[config.mk]
export PLATFORM = asap7
export DESIGN_NAME = pwm_duty_meter
export DESIGN_NICKNAME = d
export VERILOG_FILES = /design/src/rtl/pwm_pkg.sv /design/src/rtl/pwm_duty_div.sv /design/src/rtl/pwm_duty_meter.sv
export SDC_FILE = /design/constraint.sdc
export NUM_CORES = 1
export LEC_CHECK = 0
export ABC_AREA = 1
export BUFFER_PORTS_ARGS = -buffer_cell BUFx2_ASAP7_75t_R
export CELL_PAD_IN_SITES_DETAIL_PLACEMENT = 2
export CELL_PAD_IN_SITES_GLOBAL_PLACEMENT = 2
export CORE_MARGIN = 1
export CORE_UTILIZATION = 41
export CORNER = TC
export CTS_CLUSTER_SIZE = 12
export DETAILED_ROUTE_END_ITERATION = 8
export HOLD_SLACK_MARGIN = 12.0
export PLACE_DENSITY = 0.81
export SLEW_MARGIN = 10
export SYNTH_ARGS = -nofsm -noshare
export SYNTH_HDL_FRONTEND = slang
export SYNTH_SLANG_ARGS = --single-unit
[constraint.sdc]
# times in ps, capacitances in fF
create_clock -name clk -period 629 [get_ports clk]
set_input_delay 94.35 -clock clk [delete_from_list [all_inputs] [get_ports clk]]
set_output_delay 94.35 -clock clk [all_outputs]
set_load 2 [all_outputs]
[src/rtl/pwm_pkg.sv]
`default_nettype none
// +--------------------------------------------------------------------+
// | pwm_pkg : shared widths, FSM encoding and duty rounding reference  |
// | Rev 1.0                                                            |
// +--------------------------------------------------------------------+
package pwm_pkg;

  localparam int DUTY_W         = 4;
  localparam int DUTY_STEPS_DEF = 10;
  localparam int CNT_W_DEF      = 16;

  typedef enum logic [1:0] {
    IDLE = 2'd0,
    CALC = 2'd1,
    DONE = 2'd2
  } meter_state_e;

  function automatic logic [DUTY_W-1:0] duty_round_ref(input int unsigned hi,
                                                       input int unsigned per);
    int unsigned q;
    if (per == 0) return '0;
    q = (int'(DUTY_STEPS_DEF) * hi + per / 2) / per;
    if (q > int'(DUTY_STEPS_DEF)) q = DUTY_STEPS_DEF;
    return q[DUTY_W-1:0];
  endfunction

endpackage
`default_nettype wire

[src/rtl/pwm_duty_div.sv]
`default_nettype none
// +--------------------------------------------------------------------+
// | pwm_duty_div : rounding divider, q = min(STEPS, (STEPS*hi+per/2)/per)|
// | Rev 1.0                                                            |
// +--------------------------------------------------------------------+
module pwm_duty_div
  import pwm_pkg::*;
#(
  parameter int CNT_W      = CNT_W_DEF,
  parameter int DUTY_STEPS = DUTY_STEPS_DEF
) (
  input  logic              clk,
  input  logic              rst_n,
  input  logic              start_i,
  input  logic [CNT_W-1:0]  hi_i,
  input  logic [CNT_W-1:0]  per_i,
  output logic              busy_o,
  output logic              done_o,
  output logic [DUTY_W-1:0] q_o
);

  localparam int                ACC_W   = CNT_W + 4;
  localparam logic [DUTY_W-1:0] STEPS_C = DUTY_W'(DUTY_STEPS);
  localparam logic [ACC_W-1:0]  MULT_C  = ACC_W'(DUTY_STEPS);

  logic              busy_q, busy_d;
  logic [ACC_W-1:0]  acc_q, acc_d;
  logic [CNT_W-1:0]  per_q, per_d;
  logic [DUTY_W-1:0] q_q, q_d;
  logic              stop;

  // The quotient cap doubles as the clamp, so the loop never exceeds STEPS iterations.
  assign stop = (acc_q < ACC_W'(per_q)) || (q_q == STEPS_C);

  always_comb begin
    busy_d = busy_q;
    acc_d  = acc_q;
    per_d  = per_q;
    q_d    = q_q;
    if (!busy_q) begin
      if (start_i) begin
        busy_d = 1'b1;
        acc_d  = ACC_W'(hi_i) * MULT_C + ACC_W'(per_i >> 1);
        per_d  = per_i;
        q_d    = '0;
      end
    end else if (stop) begin
      busy_d = 1'b0;
    end else begin
      acc_d = acc_q - ACC_W'(per_q);
      q_d   = q_q + 1'b1;
    end
  end

  always_ff @(posedge clk) begin
    if (!rst_n) begin
      busy_q <= 1'b0;
      acc_q  <= '0;
      per_q  <= '0;
      q_q    <= '0;
    end else begin
      busy_q <= busy_d;
      acc_q  <= acc_d;
      per_q  <= per_d;
      q_q    <= q_d;
    end
  end

  assign busy_o = busy_q;
  assign done_o = busy_q & stop;
  assign q_o    = q_q;

endmodule
`default_nettype wire

[src/rtl/pwm_duty_meter.sv]
`default_nettype none
// +--------------------------------------------------------------------+
// | pwm_duty_meter : measures PWM high time/period, rounds to duty step |
// | Rev 1.0                                                            |
// +--------------------------------------------------------------------+
module pwm_duty_meter
  import pwm_pkg::*;
#(
  parameter int CNT_W      = CNT_W_DEF,
  parameter int TIMEOUT    = 1000,
  parameter int DUTY_STEPS = DUTY_STEPS_DEF
) (
  input  logic              clk,
  input  logic              rst_n,
  input  logic              pwm_in,
  output logic              meas_valid,
  output logic [CNT_W-1:0]  high_cnt,
  output logic [CNT_W-1:0]  period_cnt,
  output logic [DUTY_W-1:0] duty_step,
  output logic              stuck,
  output logic              stuck_level,
  output logic              busy
);

  localparam logic [CNT_W-1:0]  TIMEOUT_C = CNT_W'(TIMEOUT);
  localparam logic [DUTY_W-1:0] STEPS_C   = DUTY_W'(DUTY_STEPS);

  logic              sync1_q, sync2_q, sync_prev_q;
  logic              rise, capture, tout_take;
  logic [CNT_W-1:0]  per_q, per_d, hi_q, hi_d;
  logic [CNT_W-1:0]  cap_hi_q, cap_per_q;
  logic              armed_q, armed_d;
  meter_state_e      state_q, state_d;
  logic              div_busy, div_done;
  logic [DUTY_W-1:0] div_q;

  logic              meas_valid_q, meas_valid_d;
  logic [CNT_W-1:0]  high_cnt_q, high_cnt_d;
  logic [CNT_W-1:0]  period_cnt_q, period_cnt_d;
  logic [DUTY_W-1:0] duty_q, duty_d;
  logic              stuck_q, stuck_d;
  logic              stuck_level_q, stuck_level_d;

  always_ff @(posedge clk) begin
    if (!rst_n) begin
      sync1_q     <= 1'b0;
      sync2_q     <= 1'b0;
      sync_prev_q <= 1'b0;
    end else begin
      sync1_q     <= pwm_in;
      sync2_q     <= sync1_q;
      sync_prev_q <= sync2_q;
    end
  end

  assign rise    = sync2_q & ~sync_prev_q;
  assign capture = rise & armed_q & (state_q == IDLE);
  // A saturated period counter keeps the timeout pending while CALC/DONE finish.
  assign tout_take = (per_q == TIMEOUT_C) & ~stuck_q & ~rise & (state_q == IDLE);

  always_comb begin
    per_d   = per_q;
    hi_d    = hi_q;
    armed_d = armed_q;
    if (rise) begin
      per_d   = CNT_W'(1);
      hi_d    = CNT_W'(1);
      armed_d = 1'b1;
    end else begin
      if (per_q < TIMEOUT_C) per_d = per_q + 1'b1;
      if (sync2_q && (hi_q < TIMEOUT_C)) hi_d = hi_q + 1'b1;
      if (tout_take) armed_d = 1'b0;
    end
  end

  always_ff @(posedge clk) begin
    if (!rst_n) begin
      per_q     <= '0;
      hi_q      <= '0;
      armed_q   <= 1'b0;
      cap_hi_q  <= '0;
      cap_per_q <= '0;
    end else begin
      per_q   <= per_d;
      hi_q    <= hi_d;
      armed_q <= armed_d;
      if (capture) begin
        cap_hi_q  <= hi_q;
        cap_per_q <= per_q;
      end
    end
  end

  pwm_duty_div #(
    .CNT_W      (CNT_W),
    .DUTY_STEPS (DUTY_STEPS)
  ) u_div (
    .clk     (clk),
    .rst_n   (rst_n),
    .start_i (capture),
    .hi_i    (hi_q),
    .per_i   (per_q),
    .busy_o  (div_busy),
    .done_o  (div_done),
    .q_o     (div_q)
  );

  always_ff @(posedge clk) begin
    if (!rst_n) state_q <= IDLE;
    else        state_q <= state_d;
  end

  always_comb begin
    state_d = state_q;
    case (state_q)
      IDLE:    if (capture)  state_d = CALC;
      CALC:    if (div_done) state_d = DONE;
      DONE:    state_d = IDLE;
      default: state_d = IDLE;
    endcase
  end

  // Result registers load on the edge entering DONE, so they present during DONE.
  always_comb begin
    meas_valid_d  = 1'b0;
    high_cnt_d    = high_cnt_q;
    period_cnt_d  = period_cnt_q;
    duty_d        = duty_q;
    stuck_d       = stuck_q;
    stuck_level_d = stuck_level_q;
    if (rise) stuck_d = 1'b0;
    if ((state_q == CALC) && div_done) begin
      meas_valid_d = 1'b1;
      high_cnt_d   = cap_hi_q;
      period_cnt_d = cap_per_q;
      duty_d       = div_q;
      stuck_d      = 1'b0;
    end
    if (tout_take) begin
      meas_valid_d  = 1'b1;
      high_cnt_d    = '0;
      period_cnt_d  = '0;
      duty_d        = sync2_q ? STEPS_C : '0;
      stuck_d       = 1'b1;
      stuck_level_d = sync2_q;
    end
  end

  always_ff @(posedge clk) begin
    if (!rst_n) begin
      meas_valid_q  <= 1'b0;
      high_cnt_q    <= '0;
      period_cnt_q  <= '0;
      duty_q        <= '0;
      stuck_q       <= 1'b0;
      stuck_level_q <= 1'b0;
    end else begin
      meas_valid_q  <= meas_valid_d;
      high_cnt_q    <= high_cnt_d;
      period_cnt_q  <= period_cnt_d;
      duty_q        <= duty_d;
      stuck_q       <= stuck_d;
      stuck_level_q <= stuck_level_d;
    end
  end

  assign meas_valid  = meas_valid_q;
  assign high_cnt    = high_cnt_q;
  assign period_cnt  = period_cnt_q;
  assign duty_step   = duty_q;
  assign stuck       = stuck_q;
  assign stuck_level = stuck_level_q;
  assign busy        = div_busy;

endmodule
`default_nettype wire

==> run summary, run 1 <==
Outcome = completed
Synth unique cells = 38
Tmin final = 568 ps
Sequential Power Share = 44.4%
GRT Total Usage = 8.89%
CTS Buf Count = 17
Pre-CTS setup slack = 58.5 ps
Mapped cell area = 139 um^2
Crit. End Element = flop
1st-iter DRT viols = 147
Startpoint Class = flop
Worst vdd ir = 1.49 mV
Clock Tree Buf Depth = 2
I/O Buffers = 42
Post-CTS setup buffer count = 0
Root Driver = BUFx4
Final setup vio count = 0
Max frequency = 1.76 GHz
DR WL/cell = 2.20 um
CTS tree = done
Clock Skew = 10.2 ps
Post-synth top area cell = DFFHQNx1
Slew headroom = 35.6%
Routed wire length = 2930 um
Remaining Overflow, GRT = 0
Area delta synth->final = 7.81%
Post-synthesis cell count = 1160
Fin crit share = 90.3%
DIE HEIGHT = 20.4 um
Asr flop ratio synth = 0%
Post-CTS sizing = 0
Initial core utilization = 41.9%
I/O pin cnt = 43
Cell Rows = 67
Final hold vios = 0
Fin nets = 1203
Final slew viol count = 0
DIE AREA = 417 um^2
Most instantiated library cell after synthesis = INVx1
Sw Share = 25.4%
Worst Hold Class = in -> reg
RSZ-0062 raised after global routing = no
Worst Path Max Fanout = 6
Worst-path clk slew = 17 ps
Crit Path Category = reg -> reg
Post-synthesis sequential area ratio = 31.5%
WP data required = 697 ps
Ys flop type = DFFHQNx1
M4 wire length = 99 um
Vias per std cell = 6.96
Final Util = 45.1%
Top post-synthesis cells by count = 196 x INVx1, 150 x DFFHQNx1, 129 x NAND2x1
Placed Cells = 1301
Hold buffers post-CTS = 0
Critical path arrival = 636 ps
Power Dens Cells = 4370 nW/um^2
DP HPWL = 2210 um
Routability cong. = 0.569
Post-route DRC = 0
Sink Count = 150
Worst Tran Pin Value = 206 ps
Total number of vias = 9281
M3 wire len = 1550 um
Largest net degree at the start of global routing = 68
M2 wire length = 1240 um
Clk pwr share = 47.4%
Yosys warnings = 1
Fraction of layout cells with a size suffix above 1 = 29.0%
Internal power = 0.489 mW
Net Switching = 0.166 mW
Antenna-violating nets left = 0
H-tree level count = 4
FF+latch count, synth = 150
Layout Cells excl Fill = 1333
Syn Area/Cell = 0.120 um^2
Total Neg Setup Slack = 0 ps
Diodes inserted = 0
Total power = 0.655 mW
Worst-Skew Late Latency = 91 ps
Chip width = 20.4 um
Initial DRT Pass Iterations = 3
Static leakage = 153 nW
Final WS setup = 61.0 ps
Core footprint = 332 um^2
Yosys top cell area share = 31.5%
Synth top area cells = DFFHQNx1 31%, AOI21x1 8.7%, NAND2x1 8.1%
Filler cells = 2179
Maxcap violations = 0
Syn nets = 1177
Power share of the combinational group = 8.2%
First-pass GRT wire length = 4700 um
Via count of the first global-routing pass = 9319
[per-layer routing]
layer / share of wire (%) / up-vias / track usage, %
M7: 0 / - / 0
M6: 0 / 0 / 0
M5: 1.6 / 0 / 1.79
M4: 3.4 / 43 / 1.68
M3: 53 / 193 / 19.4
M2: 42 / 5324 / 19.9
M1: - / 3721 / -
[power groups by stage]
| stage | combinational (mW) | clock, mW | sequential [mW] |
|---|---|---|---|
| detailed placement | 0.0538 | 0 | 0.301 |
| floorplan | 0.0488 | 0 | 0.300 |
| finish | 0.0538 | 0.310 | 0.291 |
| CTS | 0.0540 | 0.314 | 0.291 |
| global route | 0.0566 | 0.322 | 0.291 |
| global placement | 0.0533 | 0 | 0.301 |
[sequential cells by signal, indices dropped and copies added, names as in the netlist, 2 cells and up]
register and flops:
u_div.q_o 4, high_cnt 16, cap_hi_q 16, duty_step 4
cap_per_q 16, hi_q 16, state_q 2, u_div.acc_q 20
period_cnt 16, u_div.per_q 16, per_q 16
[metrics by stage]
| step | cell area, um^2 | hold WS, ps |
|---|---|---|
| 6_report | 150 | 24.5 |
| 5_1_grt | 150 | 18.5 |
| 4_1_cts | 150 | 23.4 |
| 3_5_place_dp | 143 | 49.8 |
| 3_3_place_gp | 143 | 49.9 |
| 2_1_floorplan | 139 | 48.9 |
[area by class of cell]
type	instances	area (um^2)	area share, %
clock buffer	22	5.00	3.34
clock inverter	10	1.74	1.16
inverter	201	8.88	5.92
multi-input combinational	752	81.5	54.4
sequential	150	43.7	29.2
tap	134	3.91	2.61
timing repair buffer	64	5.16	3.44
[path summary, 6_finish.rpt]
path / startpoint / end / slack (ps) / cells past startpoint
worst min register to register: sync1_q / sync2_q / 50 / 1
worst max register to register: hi_q[10] / u_div.acc_q[16] / 61 / 15
worst max-delay path: hi_q[10] / u_div.acc_q[16] / 61 / 15
worst min-delay path: pwm_in / sync1_q / 25 / 2
[worst max-delay path, stage by stage, from the launching register on]
cell	delay (ps)
DFFHQNx1	55
INVx1	35
FAx1	164
INVx1	58
OAI21x1	28
OAI21x1	21
AOI21x1	13
NAND2x1	19
AOI21x1	22
NOR2x1	18
OAI21x1	16
OAI21x1	26
AOI21x1	28
OAI21x1	20
NAND2x1	12
AOI21x1	12
[cell families (layout without fill, tap and decap cells)]
logic type / count (synthesis) / after routing / synth area share, %
compound gates: 332 / 332 / 26.2
flops: 150 / 150 / 31.5
simple gates: 339 / 339 / 22.6
buf+inv: 258 / 297 / 9.94
fa+ha+maj: 16 / 16 / 2.24
xor+xnor: 65 / 65 / 7.53
[placed cells by master, fill, tap and decap left out, drive strengths merged, types with 2 or more instances in the layout]
master and instances:
BUF 86, AOI22 5, AO22 4, OA211 34, AND3 29, AND4 5
AOI21 104, OR2 6, AOI221 2, OA21 90, XOR2 47, XNOR2 18
AND2 41, FA 14, AO21 51, OR3 6, NAND3 8, DFFHQN 150
OAI21 37, NOR2 102, NOR3 4, AND5 4, NAND2 130, CKINVDC 3
AO32 2, OR5 3, MAJ 2, INV 208
Note: power is estimated with default switching activity, not from simulation.
==> run 2: changes to the inputs <==
Settings changed: CORE_UTILIZATION 41 to 44, CTS_BUF_LIST from default to BUFx8_ASAP7_75t_R BUFx16f_ASAP7_75t_R, PLACE_DENSITY 0.81 to 0.86.
Clock period 629 ps to 721 ps, I/O delays scaled along.
==> run summary, run 2 (synthesis results as in run 1) <==
Outcome = completed
DIE AREA = 391 um^2
Clock Tree Buf Depth = 2
Worst Path Max Fanout = 10
Worst vdd ir = 2.14 mV
Post-route DRC = 0
GRT Total Usage = 9.56%
Worst-path clk slew = 13 ps
Initial core utilization = 44.7%
M2 wire length = 1210 um
Largest net degree at the start of global routing = 68
Routed wire length = 2980 um
Remaining Overflow, GRT = 0
RSZ-0062 raised after global routing = no
Root Driver = BUFx8
WP data required = 782 ps
Routability cong. = 0.556
I/O pin cnt = 43
Worst-Skew Late Latency = 81 ps
Final WS setup = 123 ps
Fraction of layout cells with a size suffix above 1 = 28.4%
Maxcap violations = 0
CTS Buf Count = 17
Crit Path Category = reg -> reg
Total number of vias = 9281
M3 wire len = 1590 um
Tmin final = 598 ps
Commonest non-fill, non-tap cell in the layout = INVx1
Final Hold Slack = 48.3 ps
Clock Skew = 7.14 ps
Final slew viol count = 0
CTS tree = done
Max frequency = 1.67 GHz
Filler cells = 2062
DIE HEIGHT = 19.8 um
Max reg flops = 20
Largest Register = u_div.acc_q
Fin crit share = 83.0%
First-pass GRT wire length = 4750 um
Final setup vio count = 0
Crit. End Element = flop
Pre-CTS setup slack = 128 ps
Hold Path Cell Cnt = 2
Final hold vios = 0
Chip width = 19.8 um
Post-CTS setup buffer count = 0
H-tree level count = 4
DR WL/cell = 2.26 um
I/O Buffers = 42
Startpoint Class = flop
M4 wire length = 119 um
Initial DRT Pass Iterations = 4
Power Dens Cells = 4220 nW/um^2
Area delta synth->final = 8.17%
Diodes inserted = 0
Slew headroom = 47.2%
Static leakage = 153 nW
Sink Count = 150
1st-iter DRT viols = 165
Hold buffers post-CTS = 0
Vias per std cell = 7.04
Core footprint = 311 um^2
R2R depth = 16
Cell Rows = 65
Total Neg Setup Slack = 0 ps
Critical path arrival = 659 ps
Post-CTS sizing = 0
Fin nets = 1192
Worst Hold Class = in -> reg
Via count of the first global-routing pass = 9292
DP HPWL = 2140 um
Most frequent cells in the layout = 195 x INVx1, 150 x DFFHQNx1, 129 x NAND2x1
Worst Tran Pin Value = 169 ps
Antenna-violating nets left = 0
==> run 2: final timing paths <==
path / startpoint / to / slack, ps
worst min-delay path: pwm_in / sync1_q / 48
worst max register to register: hi_q[5] / u_div.acc_q[17] / 123
worst min register to register: sync1_q / sync2_q / 50
worst max-delay path: hi_q[5] / u_div.acc_q[17] / 123
==> run 2: final cells by class <==
class / instances / area [um^2] / area share, %
repair buffers: 53 / 4.14 / 2.75
clock buffers: 22 / 6.62 / 4.40
well taps: 130 / 3.79 / 2.52
inverters: 201 / 8.88 / 5.90
multi-input cells: 752 / 81.5 / 54.2
flip-flops and latches: 150 / 43.7 / 29.1
clock inverters: 10 / 1.75 / 1.16
==> run 2: worst max-delay path, cell delays in order, from the launching register on <==
cell	delay, ps
DFFHQNx1	100
INVx1	45
FAx1	97
NOR3x1	46
NAND3x1	31
NAND2x1	23
NAND2x1	18
AOI21x1	17
XOR2x2	42
XOR2x2	32
OAI21x1	18
OAI21x1	23
AOI21x1	28
INVx2	16
NAND2x1	15
AOI21x1	13
AOI21x1	12
==> run 2: where the power goes <==
group	internal (mW)	switching [mW]	total [mW]	leakage, nW
Sequential	0.252	0.00366	0.256	32.9
Combinational	0.0199	0.0274	0.0473	109
Clock	0.203	0.128	0.331	11.9
==> run 2: per-stage QoR <==
step	total power [mW]	instance area (um^2)	utilization, %	cells
6_report	0.634	150	48.4	1318
4_1_cts	0.638	150	48.4	1318
3_3_place_gp	0.309	142	45.7	1286
3_5_place_dp	0.310	142	45.7	1286
5_1_grt	0.646	150	48.4	1318
2_1_floorplan	0.304	139	-	1160
==> run 2: routing by layer <==
| metal | share of wire (%) | GRT usage, % |
|---|---|---|
| M3 | 53 | 21.2 |
| M5 | 1.8 | 2.08 |
| M4 | 4.0 | 1.92 |
| M2 | 41 | 20.9 |
| M6 | 0 | 0 |
| M7 | 0 | 0 |
==> run 3: changes to the inputs <==
Settings changed: ABC_AREA 1 to 0, CORE_UTILIZATION 44 to 38, PLACE_DENSITY 0.86 to 0.78.
Clock period 721 ps to 535 ps, I/O delays scaled along.
==> run summary, run 3 <==
Outcome = complete, but fails checks
Failing checks = negative setup slack
Worst setup startpoint = hi_q[0]
Startpoint Class = flop
I/O pin cnt = 43
Slew headroom = 9.93%
Clock Skew = 6.85 ps
Clock Tree Buf Depth = 2
Fin crit share = 110%
Max frequency = 1.70 GHz
Worst-Skew Late Latency = 81 ps
WP data required = 605 ps
CTS Buf Count = 17
Worst-path clk slew = 14 ps
I/O Buffers = 42
Antenna-violating nets left = 0
1st-iter DRT viols = 192
RSZ-0062 raised after global routing = yes
Filler cells = 2060
H-tree level count = 4
Hold buffers post-CTS = 0
Initial DRT Pass Iterations = 4
Max reg flops = 20
DIE HEIGHT = 20.5 um
Yosys warnings = 1
Asr flop ratio synth = 0%
CTS tree = done
Yosys top cell area share = 33.8%
Vias per std cell = 7.21
Worst Hold Class = in -> reg
Crit. End Element = flop
Tmin final = 588 ps
First-pass GRT wire length = 4560 um
Final hold vios = 0
Area delta synth->final = 14.7%
DR WL/cell = 2.30 um
Post-synth top area cell = DFFHQNx1
Power Dens Cells = 5470 nW/um^2
GRT Total Usage = 8.56%
Worst Tran Pin Value = 288 ps
Final slew viol count = 0
Post-route DRC = 0
M3 wire len = 1510 um
Crit Path Category = reg -> reg
Syn Area/Cell = 0.127 um^2
M4 wire length = 110 um
Total power = 0.813 mW
R2r setup slk = -53 ps
Critical R2R Launch = hi_q[0]
Ys flop type = DFFHQNx1
Fin nets = 1131
Pre-CTS setup slack = -62.6 ps
End of the critical path = u_div.acc_q[15]
Reg-to-reg endpoint = u_div.acc_q[15]
R2R depth = 17
Static leakage = 168 nW
Maxcap violations = 0
Total number of vias = 9098
DP HPWL = 2160 um
Via count of the first global-routing pass = 8862
DIE AREA = 419 um^2
Largest net degree at the start of global routing = 80
Fraction of layout cells with a size suffix above 1 = 43.8%
Most frequent cells in the layout = 149 x DFFHQNx1, 122 x NAND2x1, 115 x INVx1
Synth unique cells = 42
Final Hold Slack = 21.0 ps
Sink Count = 150
Commonest non-fill, non-tap cell in the layout = DFFHQNx1
Mapped cell area = 129 um^2
Chip width = 20.5 um
Core footprint = 338 um^2
Worst vdd ir = 2.70 mV
Syn nets = 1033
Diodes inserted = 0
Most instantiated library cell after synthesis = DFFHQNx1
Critical path arrival = 658 ps
Post-synthesis sequential area ratio = 33.8%
Worst Path Max Fanout = 6
Root Driver = BUFx8
Final WS setup = -53.1 ps
Routability cong. = 0.542
Routed wire length = 2900 um
Top post-synthesis cells by count = 150 x DFFHQNx1, 122 x NAND2x1, 117 x INVx1
Synth top area cells = DFFHQNx1 34%, OA211x2 10%, NAND2x1 8.2%
M2 wire length = 1230 um
Post-synthesis cell count = 1016
Largest Register = u_div.acc_q
Initial core utilization = 38.3%
Cell Rows = 68
FF+latch count, synth = 150
Remaining Overflow, GRT = 0
Final setup vio count = 9
[run 3: area by class of cell]
| type | count | area [um^2] | share of cell area, % |
|---|---|---|---|
| multi-input combinational | 683 | 76.0 | 51.1 |
| clock inverter | 11 | 1.27 | 0.854 |
| inverter | 117 | 5.16 | 3.47 |
| tap | 136 | 3.97 | 2.67 |
| sequential | 150 | 43.8 | 29.5 |
| timing repair buffer | 145 | 12.3 | 8.28 |
| clock buffer | 20 | 6.12 | 4.12 |
[run 3: worst min-delay path by stage]
stage                     startpoint       to  slack, ps  cells after the start
after CTS                     pwm_in  sync1_q         20                      2
after global routing          pwm_in  sync1_q         19                      2
after floorplan              sync1_q  sync2_q         49                      1
final                         pwm_in  sync1_q         21                      2
after detailed placement     sync1_q  sync2_q         51                      1
after global placement       sync1_q  sync2_q         50                      1
[run 3: power by group]
part / switching (mW) / total (mW) / internal, mW / leakage, nW
logic: 0.0261 / 0.0515 / 0.0253 / 124
registers: 0.00381 / 0.344 / 0.340 / 32.9
clock network: 0.164 / 0.418 / 0.254 / 11.0
total: 0.194 / 0.813 / 0.619 / 168
[run 3: cell families (layout without fill, tap and decap cells)]
group / count (synthesis) / after routing / share of synthesized area, %
and+or+nand+nor: 331 / 331 / 23.1
DFF: 150 / 150 / 33.8
AOI/OAI and AO/OA: 244 / 244 / 22.0
adders and majority gates: 37 / 37 / 4.54
buffers and inverters: 183 / 293 / 7.80
xor gates and xnor gates: 71 / 71 / 8.82
[run 3: worst max-delay path, stage by stage, from the launching register on]
cell,delay [ps]
DFFHQNx1,56
OR2x2,30
FAx1,21
INVx1,18
FAx1,32
FAx1,43
OR2x2,34
AO21x1,21
AO32x1,29
AO221x1,36
MAJx2,32
MAJx2,30
OA221x2,41
OA21x2,28
MAJx2,31
AND5x1,26
OR4x1,36
OA211x2,31
[run 3: stage by stage]
stage | utilization, % | cells | instance area [um^2] | TNS (ps)
2_1_floorplan | - | 1016 | 130 | -327
3_3_place_gp | 41.4 | 1222 | 140 | -376
3_5_place_dp | 41.4 | 1222 | 140 | -435
4_1_cts | 43.8 | 1259 | 148 | -379
5_1_grt | 43.9 | 1262 | 149 | -465
6_report | 43.9 | 1262 | 149 | -324
[run 3: repair_timing]
| action | in CTS | in global routing |
|---|---|---|
| hold endpoints to repair | 0 | 0 |
| setup buffers | 6 | 4 |
| pin swaps | 11 | 10 |
| endpoints found under the setup margin | 10 | 19 |
| resized for setup | 4 | 6 |
[run 3: metal layers]
metal  vias to the layer above  part of all wire (%)  GRT usage (%)
M5                           0                   1.7           1.36
M1                        3600                     -              -
M2                        5240                    42           19.7
M7                           -                     0              0
M3                         206                    52           18.4
M6                           0                     0              0
M4                          52                   3.8           1.83
